--- config.mk ---
export PLATFORM = ihp-sg13g2
export DESIGN_NAME = control_unit
export DESIGN_NICKNAME = d
export VERILOG_FILES = /design/src/rtl/cpu_pkg.sv /design/src/rtl/alu4.sv /design/src/rtl/control_unit.sv
export SDC_FILE = /design/constraint.sdc
export NUM_CORES = 1
export LEC_CHECK = 0
export ABC_AREA = 0
export BUFFER_PORTS_ARGS = -buffer_cell sg13g2_buf_2
export CORE_MARGIN = 18
export CORE_UTILIZATION = 39
export DETAILED_ROUTE_END_ITERATION = 10
export PLACE_DENSITY = 0.61
export SKIP_LAST_GASP = 1
export SLEW_MARGIN = 30
export SYNTH_ARGS = -nofsm -noshare
export SYNTH_HDL_FRONTEND = slang
export SYNTH_SLANG_ARGS = --single-unit
export TNS_END_PERCENT = 1
--- constraint.sdc ---
create_clock -name clk -period 1.7 [get_ports clk]
set_clock_uncertainty 0.05 [all_clocks]
set_input_delay 0 -clock clk [delete_from_list [all_inputs] [get_ports clk]]
set_output_delay 0 -clock clk [all_outputs]
set_load 0.01 [all_outputs]
--- src/rtl/cpu_pkg.sv ---
// cpu_pkg: default widths, opcode values and FSM state encoding shared by control_unit
// and alu4. Optional macro SINGLE_STEP_EN adds the StIdle state.
package cpu_pkg;

   localparam int unsigned DefPcW = 4;
   localparam int unsigned DefIw  = 8;
   localparam int unsigned DefDw  = 4;
   localparam int unsigned DefAw  = 2;

   localparam logic [3:0] OpNop  = 4'h0;
   localparam logic [3:0] OpMov  = 4'h1;
   localparam logic [3:0] OpAdd  = 4'h2;
   localparam logic [3:0] OpSub  = 4'h3;
   localparam logic [3:0] OpAnd  = 4'h4;
   localparam logic [3:0] OpOr   = 4'h5;
   localparam logic [3:0] OpXor  = 4'h6;
   localparam logic [3:0] OpNot  = 4'h7;
   localparam logic [3:0] OpLdi  = 4'h8;
   localparam logic [3:0] OpJmp  = 4'h9;
   localparam logic [3:0] OpJz   = 4'hA;
   localparam logic [3:0] OpHalt = 4'hF;

   typedef enum logic [2:0] {
      StFetch,
      StDecode,
      StFetchImm,
      StExec,
      StWb,
      StHalt
`ifdef SINGLE_STEP_EN
      ,
      StIdle
`endif
   } state_e;

endpackage

--- src/rtl/alu4.sv ---
// alu4: combinational ALU for control_unit. LDI passes the immediate through b so that
// the Z flag is produced the same way for every register-writing op.
module alu4
   import cpu_pkg::*;
#(
   parameter int unsigned DW = DefDw
) (
   input  logic [3:0]    op,
   input  logic [DW-1:0] a,
   input  logic [DW-1:0] b,
   output logic [DW-1:0] y,
   output logic          zero
);

   // Result select; carry/borrow fall off the top naturally
   always_comb begin
      y = '0;
      case (op)
         OpMov:   y = b;
         OpAdd:   y = a + b;
         OpSub:   y = a - b;
         OpAnd:   y = a & b;
         OpOr:    y = a | b;
         OpXor:   y = a ^ b;
         OpNot:   y = ~b;
         OpLdi:   y = b;
         default: y = '0;
      endcase
   end

   assign zero = (y == '0);

endmodule

--- src/rtl/control_unit.sv ---
// control_unit: fetch/decode/execute sequencer driving a 4x4 register file.
// Optional macro SINGLE_STEP_EN: adds the `step` input and an IDLE state entered from reset
// and after every instruction; one sampled step lets exactly one instruction run.
module control_unit
   import cpu_pkg::*;
#(
   parameter int unsigned PC_W = DefPcW,
   parameter int unsigned IW   = DefIw,
   parameter int unsigned DW   = DefDw,
   parameter int unsigned AW   = DefAw
) (
   input  logic            clk,
   input  logic            rst_n,
`ifdef SINGLE_STEP_EN
   input  logic            step,
`endif
   output logic            imem_req,
   output logic [PC_W-1:0] imem_addr,
   input  logic            imem_ack,
   input  logic [IW-1:0]   imem_data,
   output logic [AW-1:0]   rf_ra,
   output logic [AW-1:0]   rf_rb,
   input  logic [DW-1:0]   rf_rd_a,
   input  logic [DW-1:0]   rf_rd_b,
   output logic [AW-1:0]   rf_wa,
   output logic [DW-1:0]   rf_wd,
   output logic            rf_we,
   output logic            zero_flag,
   output logic            halted
);

`ifdef SINGLE_STEP_EN
   localparam state_e StRet   = StIdle;
   localparam state_e StReset = StIdle;
`else
   localparam state_e StRet   = StFetch;
   localparam state_e StReset = StFetch;
`endif

   state_e          state_q, state_d;
   logic [PC_W-1:0] pc_q, pc_d, pc_inc;
   logic [IW-1:0]   ir_q, ir_d;
   logic [DW-1:0]   imm_q, imm_d;
   logic [DW-1:0]   result_q, result_d;
   logic            z_q, z_d;
   // Low through reset and the first edge after it, so no request is seen during reset
   logic            run_q;

   logic [3:0]      op;
   logic            fire;
   logic [DW-1:0]   alu_b, alu_y;
   logic            alu_zero;

   assign op     = ir_q[7:4];
   assign pc_inc = pc_q + PC_W'(1);
   assign fire   = imem_req & imem_ack;
   assign alu_b  = (op == OpLdi) ? imm_q : rf_rd_b;

   alu4 #(
      .DW (DW)
   ) u_alu (
      .op   (op),
      .a    (rf_rd_a),
      .b    (alu_b),
      .y    (alu_y),
      .zero (alu_zero)
   );

   // State and datapath registers; reset drops any in-flight write-back at once
   always_ff @(posedge clk or negedge rst_n) begin
      if (!rst_n) begin
         state_q  <= StReset;
         pc_q     <= '0;
         ir_q     <= '0;
         imm_q    <= '0;
         result_q <= '0;
         z_q      <= 1'b0;
         run_q    <= 1'b0;
      end else begin
         state_q  <= state_d;
         pc_q     <= pc_d;
         ir_q     <= ir_d;
         imm_q    <= imm_d;
         result_q <= result_d;
         z_q      <= z_d;
         run_q    <= 1'b1;
      end
   end

   // Next-state and datapath update for the fetch/decode/execute sequence
   always_comb begin
      state_d  = state_q;
      pc_d     = pc_q;
      ir_d     = ir_q;
      imm_d    = imm_q;
      result_d = result_q;
      z_d      = z_q;
      case (state_q)
         StFetch: begin
            if (fire) begin
               ir_d    = imem_data;
               pc_d    = pc_inc;
               state_d = StDecode;
            end
         end
         StDecode: begin
            case (op)
               OpMov, OpAdd, OpSub, OpAnd, OpOr, OpXor, OpNot: state_d = StExec;
               OpLdi, OpJmp, OpJz:                             state_d = StFetchImm;
               OpHalt:                                         state_d = StHalt;
               default:                                        state_d = StRet;
            endcase
         end
         StFetchImm: begin
            if (fire) begin
               imm_d = imem_data[DW-1:0];
               pc_d  = pc_inc;
               if (op == OpJmp) begin
                  pc_d    = imem_data[PC_W-1:0];
                  state_d = StRet;
               end else if (op == OpJz) begin
                  if (z_q) pc_d = imem_data[PC_W-1:0];
                  state_d = StRet;
               end else begin
                  state_d = StExec;
               end
            end
         end
         StExec: begin
            result_d = alu_y;
            z_d      = alu_zero;
            state_d  = StWb;
         end
         StWb:   state_d = StRet;
         StHalt: state_d = StHalt;
`ifdef SINGLE_STEP_EN
         StIdle: begin
            if (step) state_d = StFetch;
         end
`endif
         default: state_d = StReset;
      endcase
   end

   assign imem_req  = run_q & ((state_q == StFetch) | (state_q == StFetchImm));
   assign imem_addr = pc_q;
   assign rf_ra     = AW'(ir_q[3:2]);
   assign rf_rb     = AW'(ir_q[1:0]);
   assign rf_wa     = AW'(ir_q[3:2]);
   assign rf_wd     = result_q;
   assign rf_we     = (state_q == StWb);
   assign zero_flag = z_q;
   assign halted    = (state_q == StHalt);

endmodule
==> results of run 1 <==
cells by family (layout without fill, tap and decap cells):
group | Yosys count | in the layout | share of synthesized area, %
XOR/XNOR | 7 | 7 | 2.84
AO/OA/AOI/OAI | 66 | 66 | 18.9
multiplexers | 12 | 12 | 6.09
flip-flops | 25 | 25 | 34.3
buffers and inverters | 33 | 113 | 8.68
AND/OR/NAND/NOR | 112 | 112 | 29.0
other | 1 | 1 | 0.203
registers in the layout, summed over array words and instances (netlist names):
name and count:
ir_q 8, imem_addr 4, imm_q 4, rf_wd 4
state_q 3, run_q 1, zero_flag 1
layout by cell type (no fill, tap or decap), drive strengths merged:
cell         count
buf             84
o21ai           29
dfrbpq          25
nand2           23
inv             20
nor2            17
a22oi           14
nor3            13
a21oi           13
mux2            12
and2            10
dlygate4sd3      9
nand3            8
nor2b            7
nand2b           7
a221oi           6
nor4             6
nand4            5
xnor2            4
or4              4
a21o             4
or2              4
xor2             3
and3             3
and4             2
or3              2
nand3b           1
tiehi            1
final timing paths:
path / endpoint / slack (ns) / from
worst max-delay path: rf_wd[3] / 0.06 / ir_q[4]
worst min-delay path: imem_addr[3] / 0.04 / imem_ack
worst max register to register: rf_wd[3] / 0.06 / ir_q[4]
worst min register to register: ir_q[1] / 0.24 / ir_q[1]
max in group asynchronous: run_q / 0.97 / rst_n
min in group asynchronous: state_q[1] / 0.33 / rst_n
layout make-up:
| class | instances | area [sq um] |
|---|---|---|
| clock inverter | 3 | 16.3 |
| multi-input combinational | 197 | 2070 |
| tie | 1 | 7.26 |
| sequential | 25 | 1230 |
| timing repair buffer | 88 | 809 |
| clock buffer | 5 | 72.6 |
| fill | 562 | 4680 |
| inverter | 17 | 92.5 |
critical path: stages, from the launching register on:
cell and delay [ns]:
dfrbpq_1 0.21, nor2_2 0.15, buf_2 0.13, nand4_1 0.16
a221oi_1 0.21, a21o_1 0.14, nor4_1 0.06, a221oi_1 0.21
and2_1 0.14, a22oi_1 0.05
metal layers:
layer	share of wire [%]	vias up	global-route usage (%)	routed length (um)
Metal5	0.27	-	0	22
Metal4	5.1	3	0.219	411
Metal3	41	68	8.80	3320
Metal1	-	1088	-	-
Metal2	53	961	16.2	4270
power breakdown:
group,switching [mW],internal [mW],total (mW)
clock,0.133,0.114,0.247
combinational,0.831,0.672,1.50
sequential,0.148,1.16,1.30
total,1.11,1.94,3.05
repair_timing:
| item | CTS | global route |
|---|---|---|
| hold buffers | 9 | 0 |
| gates resized for setup | 0 | 10 |
| setup buffers | 0 | 15 |
| endpoints found under the hold margin | 17 | 0 |
| endpoints found under the setup margin | 0 | 4 |
stage by stage:
| step | setup WS [ns] | TNS [ns] | hold WS, ns | utilization (%) | cells |
|---|---|---|---|---|---|
| CTS | 0.0119 | 0 | 0.0381 | 45.9 | 321 |
| floorplan | 0.153 | 0 | 0.0470 | - | 256 |
| global route | -0.0694 | -0.115 | 0.0526 | 47.9 | 336 |
| global placement | 0.0590 | 0 | 0.144 | 43.3 | 304 |
| detailed placement | 0.0297 | 0 | 0.146 | 43.3 | 304 |
| finish | 0.0617 | 0 | 0.0439 | 47.9 | 336 |
==> impl_metrics.tcl, run 1 <==
set metrics [dict create \
    crit_type "register to register" \
    ys_ff_latch 25 \
    clock.fmax_ghz 0.610 \
    yosysMostFrequentCell "o21ai_1" \
    holdPathStages 3 \
    antenna_found_initial 0 \
    synth_area_sq_mm 0.00357 \
    portBuffers 36 \
    hold_class "primary input to register" \
    layout-drive-gt1-share_pct 17.3 \
    min_period_over_period_pct 96.4 \
    grt_pass1_vias 2045 \
    grt_pass1_wl_mm 12.3 \
    crit_path_end_kind "register" \
    power_per_cell_area_mw_per_mm2 711 \
    ioPinCount 37 \
    die_x_um 132 \
    ys_seq_area_share_pct 34.3 \
    fp.dieH_um 132 \
    vdd_drop_max_uv 4330 \
    maxCapViolCount 0 \
    cts_buffer_depth 2 \
    synth_top_area_share_pct 34.3 \
    fin_crit_ns 1.64 \
    cp.required_ns 1.73 \
    clkTransAtPathRegs_ns 0.05 \
    cts_root_buf "buf_4" \
    synth_cell_types 35 \
    ys_warn_count 1 \
    viasPerCell 6.31 \
    fin_area_sq_mm 0.00430 \
    remaining_drc_errors 0 \
    syn_nets 275 \
    row_count 25 \
    avgSynthCellArea_sq_um 14.0 \
    drv_fanout 0 \
    grt_max_degree 9 \
    report.final.hold_viol_count 0 \
    rsz0062_at_grt "true" \
    cp.arrival_ns 1.66 \
    netlist_instances 256 \
    dp_hpwl_mm 6.34 \
    fp.coreArea_sq_mm 0.00898 \
    rr_worst_depth 9 \
    drt_first_iter_violations 138 \
    postRouteAntennaNets 0 \
    clock_latency_ns 0.19 \
    gr-usage-all-layers_pct 6.04 \
    gp_congestion 0.485 \
    numCtsBuffers 5 \
    status "finished clean" \
    p_leak_nw 313 \
    maxSlewHeadroom_pct 90.3 \
    synth_top_cells_by_area "dfrbpq_1, o21ai_1, mux2_1" \
    crit_fanout 6 \
    placed_area_sq_mm 0.00389 \
    tapCellCount 0 \
    overflow 0 \
    antennaDiodeCount 0 \
    finalWirelength_mm 8.02 \
    setup_viol 0 \
    htree_levels 2 \
    vias 2120 \
    timing.final.max_slew_violations 0 \
    synth_common_cells "o21ai_1, dfrbpq_1, nand2_1" \
    nNetsFinal 354 \
    synth_top_area_cell "dfrbpq_1" \
    synthToLayoutAreaGrowth_pct 20.3 \
    design_power_total_mw 3.05 \
    crit_path_start_kind "register" \
    cts_tree "done" \
    start_util_pct 39.8 \
    wl_per_cell_um 23.9 \
    synth_ff_type "dfrbpq_1" \
    cts.sinks 25 \
    worst_pin_slew_ns 0.243 \
    die-area_sq_mm 0.0174 \
    dr.pass1.iters 4 \
]
Power figures use the tool's default switching activity.
==> run 2: changes to the inputs <==
==> constraint.sdc (replaced) <==
create_clock -name clk -period 1.7 [get_ports clk]
set_clock_uncertainty 0.05 [all_clocks]
set_input_delay 0.17 -clock clk [delete_from_list [all_inputs] [get_ports clk]]
set_output_delay 0.17 -clock clk [all_outputs]
set_load 0.01 [all_outputs]
==> impl_metrics.tcl, run 2 (same netlist as run 1, synthesis figures left out) <==
set metrics [dict create \
    clock.fmax_ghz 0.613 \
    cpMostUsedCell "xnor2_1" \
    synthToLayoutAreaGrowth_pct 15.0 \
    ioPinCount 37 \
    whs_endpoint "ir_q[5]" \
    wl_per_cell_um 23.8 \
    dp_hpwl_mm 6.18 \
    crit_fanout 7 \
    largest_reg_flops 8 \
    clkTransAtPathRegs_ns 0.05 \
    cts.sinks 25 \
    status "finished clean" \
    remaining_drc_errors 0 \
    layout_common_cells "buf_2, buf_1, o21ai_1, nand2_1, dfrbpq_1" \
    htree_levels 2 \
    crit_path_start_kind "register" \
    gp_congestion 0.483 \
    cts_buffer_depth 2 \
    rrSetupSlack_ns 0.07 \
    worst_pin_slew_ns 0.242 \
    placed_area_sq_mm 0.00388 \
    cts_hold_buf 0 \
    maxCapViolCount 0 \
    r2r-end "rf_wd[2]" \
    cts_root_buf "buf_4" \
    report.final.hold_viol_count 0 \
    min_period_over_period_pct 95.9 \
    holdPathStages 2 \
    place_ws_ns 0.0568 \
    grt_pass1_vias 2059 \
    dr.pass1.iters 4 \
    fp.coreArea_sq_mm 0.00898 \
    postRouteAntennaNets 0 \
    row_count 25 \
    final_cells 321 \
    maxSlewHeadroom_pct 90.3 \
    reg2reg_from "ir_q[4]" \
    rsz0062_at_grt "true" \
    cp.required_ns 1.73 \
    nNetsFinal 339 \
    overflow 0 \
    antenna_found_initial 0 \
    fp.dieH_um 132 \
    clock_latency_ns 0.19 \
    fin_crit_ns 1.63 \
    cts_tree "done" \
    timing.final.max_slew_violations 0 \
    antennaDiodeCount 0 \
    portBuffers 36 \
    tapCellCount 0 \
    numCtsBuffers 5 \
    placed_cells 302 \
    start_util_pct 39.8 \
    crit_type "register to register" \
    die-area_sq_mm 0.0174 \
    layout-drive-gt1-share_pct 18.4 \
    grt_max_degree 9 \
    setup_viol 0 \
    cpPeakStageDelay_ns 0.21 \
    wl_metal4_um 236 \
    wl_metal2_mm 3.99 \
    drt_first_iter_violations 95 \
    layout_commonest_cell "buf_2" \
    path_cells "nor2_2, buf_1, buf_1, nand3_1, nand2_1, xnor2_1, xnor2_1, xnor2_1, o21ai_1, and2_1" \
    grt_pass1_wl_mm 12.3 \
    vdd_drop_max_uv 4280 \
    min_from "imem_data[5]" \
    fin_area_sq_mm 0.00411 \
    tns_ns 0 \
    drv_fanout 0 \
    rr_worst_depth 10 \
    cp.arrival_ns 1.66 \
    viasPerCell 6.37 \
    hold_class "primary input to register" \
    vias 2045 \
    final.setup.worst_slack_ns 0.0697 \
    finalWirelength_mm 7.63 \
    p_leak_nw 315 \
    power_per_cell_area_mw_per_mm2 729 \
    gr-usage-all-layers_pct 6.09 \
    die_x_um 132 \
    cp_slowest_cell "dfrbpq_2" \
    dr_wl_metal3_mm 3.41 \
    max_flop_register "ir_q" \
    crit_path_end_kind "register" \
]
## run 2: critical path, delay by kind of cell, from the launching register on
family	cells	cell delay, ns
buffers and inverters	2	0.18
AOI/OAI and AO/OA	1	0.11
xor gates and xnor gates	3	0.46
DFF	1	0.21
and+or+nand+nor	4	0.50
## run 2: routing by layer
metal,share of wire (%),GRT usage (%),vias up
Metal2,52,15.8,952
Metal3,45,9.23,34
Metal1,-,-,1057
Metal4,3.1,0.247,2
Metal5,0,0,-
## run 2: worst max path at each step
stage                 start         to  slack (ns)  depth (start not counted)
finish              ir_q[4]   rf_wd[2]        0.07                         10
global route        ir_q[4]   rf_wd[2]       -0.06                         10
CTS                 ir_q[7]  zero_flag        0.04                          8
detailed placement  ir_q[7]   rf_wd[3]        0.06                          8
global placement    ir_q[7]  zero_flag        0.12                          8
floorplan           ir_q[7]   rf_wd[3]        0.15                          9
## run 2: metrics by stage
step / hold slack (ns) / utilization (%) / power (mW)
2_1_floorplan: 0.210 / - / 2.35
3_5_place_dp: 0.228 / 43.2 / 2.66
3_3_place_gp: 0.223 / 43.2 / 2.64
4_1_cts: 0.108 / 44.2 / 2.91
5_1_grt: 0.0960 / 45.8 / 3.20
6_report: 0.116 / 45.8 / 2.99
## run 2: repair_timing
| action | in CTS | in global routing |
|---|---|---|
| gates resized for setup | 0 | 11 |
| setup endpoints to repair | 0 | 3 |
| setup buffers | 0 | 11 |
## run 2: report_power, final
group          switching (mW)  total (mW)  internal, mW
clock network           0.131       0.245         0.114
logic                   0.797        1.44         0.638
registers               0.152        1.31          1.16
## run 2: area by class of cell
class | count | area, sq um
Multi-Input combinational cell | 197 | 2080
Inverter | 17 | 92.5
Fill cell | 584 | 4870
Sequential cell | 25 | 1230
Clock buffer | 5 | 72.6
Tie cell | 1 | 7.26
Timing Repair Buffer | 73 | 613
Clock inverter | 3 | 16.3
==> run 3: changes to the inputs <==
--- a/config.mk
+++ b/config.mk
@@ -5,12 +5,14 @@
 export SDC_FILE = /design/constraint.sdc
 export NUM_CORES = 1
 export LEC_CHECK = 0
-export ABC_AREA = 0
+export ABC_AREA = 1
 export BUFFER_PORTS_ARGS = -buffer_cell sg13g2_buf_2
 export CORE_MARGIN = 18
 export CORE_UTILIZATION = 39
 export DETAILED_ROUTE_END_ITERATION = 10
-export PLACE_DENSITY = 0.61
+export GPL_TIMING_DRIVEN = 0
+export PLACE_DENSITY = 0.62
+export RECOVER_POWER = 25
 export SKIP_LAST_GASP = 1
 export SLEW_MARGIN = 30
 export SYNTH_ARGS = -nofsm -noshare
==> impl_metrics.tcl, run 3 <==
set metrics [dict create \
    numCtsBuffers 5 \
    fin_crit_ns 1.55 \
    ys_warn_count 1 \
    ioPinCount 37 \
    crit_path_end_kind "register" \
    cts_buffer_depth 2 \
    vdd_drop_max_uv 3780 \
    setup_viol 0 \
    start_util_pct 41.3 \
    antennaDiodeCount 0 \
    placed_area_sq_mm 0.00335 \
    grt_pass1_vias 1620 \
    ys_ff_latch 25 \
    min_from "imem_data[5]" \
    die-area_sq_mm 0.0153 \
    gr-usage-all-layers_pct 5.30 \
    tapCellCount 0 \
    holdPathStages 3 \
    remaining_drc_errors 0 \
    synth_area_sq_mm 0.00300 \
    layout_common_cells "nand2_1, inv_1, buf_1, buf_2, dfrbpq_1" \
    cp.arrival_ns 1.58 \
    cp.required_ns 1.73 \
    fin_area_sq_mm 0.00351 \
    crit_fanout 8 \
    cts_root_buf "buf_4" \
    synthToLayoutAreaGrowth_pct 17.1 \
    synth_top_area_cell "dfrbpq_1" \
    clkTransAtPathRegs_ns 0.05 \
    clock.fmax_ghz 0.644 \
    synth_top_area_share_pct 40.9 \
    maxCapViolCount 0 \
    row_count 22 \
    ys_seq_area_share_pct 40.9 \
    whs_endpoint "ir_q[5]" \
    grt_max_degree 9 \
    synth_top_cells_by_area "dfrbpq_1, nand2_1, inv_1" \
    report.final.hold_viol_count 0 \
    r2r-end "rf_wd[3]" \
    rrSetupSlack_ns 0.15 \
    synth_cell_types 25 \
    p_leak_nw 242 \
    hold_class "primary input to register" \
    avgSynthCellArea_sq_um 12.5 \
    drv_fanout 0 \
    drt_first_iter_violations 43 \
    timing.final.max_slew_violations 0 \
    crit_type "register to register" \
    overflow 0 \
    nNetsFinal 316 \
    postRouteAntennaNets 0 \
    finalWirelength_mm 5.83 \
    min_period_over_period_pct 91.4 \
    layout_commonest_cell "nand2_1" \
    crit_path_start_kind "register" \
    worst_pin_slew_ns 0.383 \
    power_per_cell_area_mw_per_mm2 308 \
    rr_worst_depth 16 \
    syn_nets 259 \
    netlist_instances 240 \
    antenna_found_initial 0 \
    fp.dieH_um 124 \
    cts.sinks 25 \
    layout-drive-gt1-share_pct 18.5 \
    die_x_um 124 \
    wl_per_cell_um 19.6 \
    synth_ff_type "dfrbpq_1" \
    grt_pass1_wl_mm 9.28 \
    largest_reg_flops 8 \
    hold_ws_ns 0.0994 \
    dp_hpwl_mm 4.78 \
    cts_tree "done" \
    max_flop_register "ir_q" \
    viasPerCell 5.43 \
    status "finished clean" \
    portBuffers 36 \
    htree_levels 2 \
    placed_cells 280 \
    yosysMostFrequentCell "nand2_1" \
    maxSlewHeadroom_pct 84.7 \
    vias 1619 \
    final_cells 298 \
    reg2reg_from "ir_q[7]" \
    dr.pass1.iters 4 \
    tns_ns 0 \
    fp.coreArea_sq_mm 0.00726 \
    synth_common_cells "nand2_1, inv_1, dfrbpq_1" \
    clock_latency_ns 0.19 \
    gp_congestion 0.521 \
]
run 3: where the power goes:
| part | switching (mW) | internal (mW) |
|---|---|---|
| combinational | 0.0494 | 0.0311 |
| sequential | 0.000433 | 0.758 |
| clock | 0.130 | 0.114 |
run 3: area by class of cell:
class | instances | area, sq um
buffer | 7 | 50.8
tie | 1 | 7.26
timing repair buffer | 50 | 414
clock inverter | 3 | 16.3
inverter | 38 | 214
clock buffer | 5 | 72.6
fill | 468 | 3760
sequential | 25 | 1230
multi-input combinational | 169 | 1510
run 3: worst max path at each step:
stage               startpoint         to  depth (start not counted)
floorplan              ir_q[7]   rf_wd[3]                         16
global placement    state_q[1]  zero_flag                          8
detailed placement  state_q[1]  zero_flag                          8
CTS                    ir_q[7]   rf_wd[3]                         16
global route           ir_q[7]  zero_flag                         14
finish                 ir_q[7]   rf_wd[3]                         16
run 3: stage by stage:
stage	power (mW)	utilization, %	setup WS [ns]
2_1_floorplan	0.813	-	0.319
3_3_place_gp	0.844	45.8	0.115
3_5_place_dp	0.847	46.2	0.102
4_1_cts	1.09	47.4	0.0857
5_1_grt	1.12	48.3	-0.0148
6_report	1.08	48.3	0.146
run 3: logic make-up after synthesis:
kind of cell | synth area share, %
AOI/OAI and AO/OA | 12.9
xor gates and xnor gates | 1.45
buffers and inverters | 8.84
DFF | 40.9
muxes | 0.605
other | 0.242
and+or+nand+nor | 35.1
run 3: worst max-delay path, stage by stage, from the launching register on:
cell      delay [ns]
dfrbpq_2        0.21
inv_4           0.04
nor2_2          0.11
nand2_2         0.14
nand2_2         0.05
nand2_2         0.12
nand3_1         0.08
nand3_1         0.13
a21oi_2         0.11
nand2_1         0.09
nand2_1         0.04
nand2_1         0.06
nand2_2         0.05
nand2_2         0.05
nand2_2         0.04
nand2_2         0.04
nand2_2         0.03
run 3: repair_timing:
item	4_1_cts	5_1_grt
hold buffers	0	0
setup endpoints to repair	0	3
resized for setup	0	2
setup buffers	0	10
run 3: layer usage:
metal   global-route usage (%)  part of all wire (%)  vias up  routed length (um)
Metal1                       -                     -      902                   -
Metal4                   0.122                   1.9        0                 112
Metal5                       0                     0        -                   0
Metal2                    12.3                    51      693                2970
Metal3                    9.17                    47       24                2750
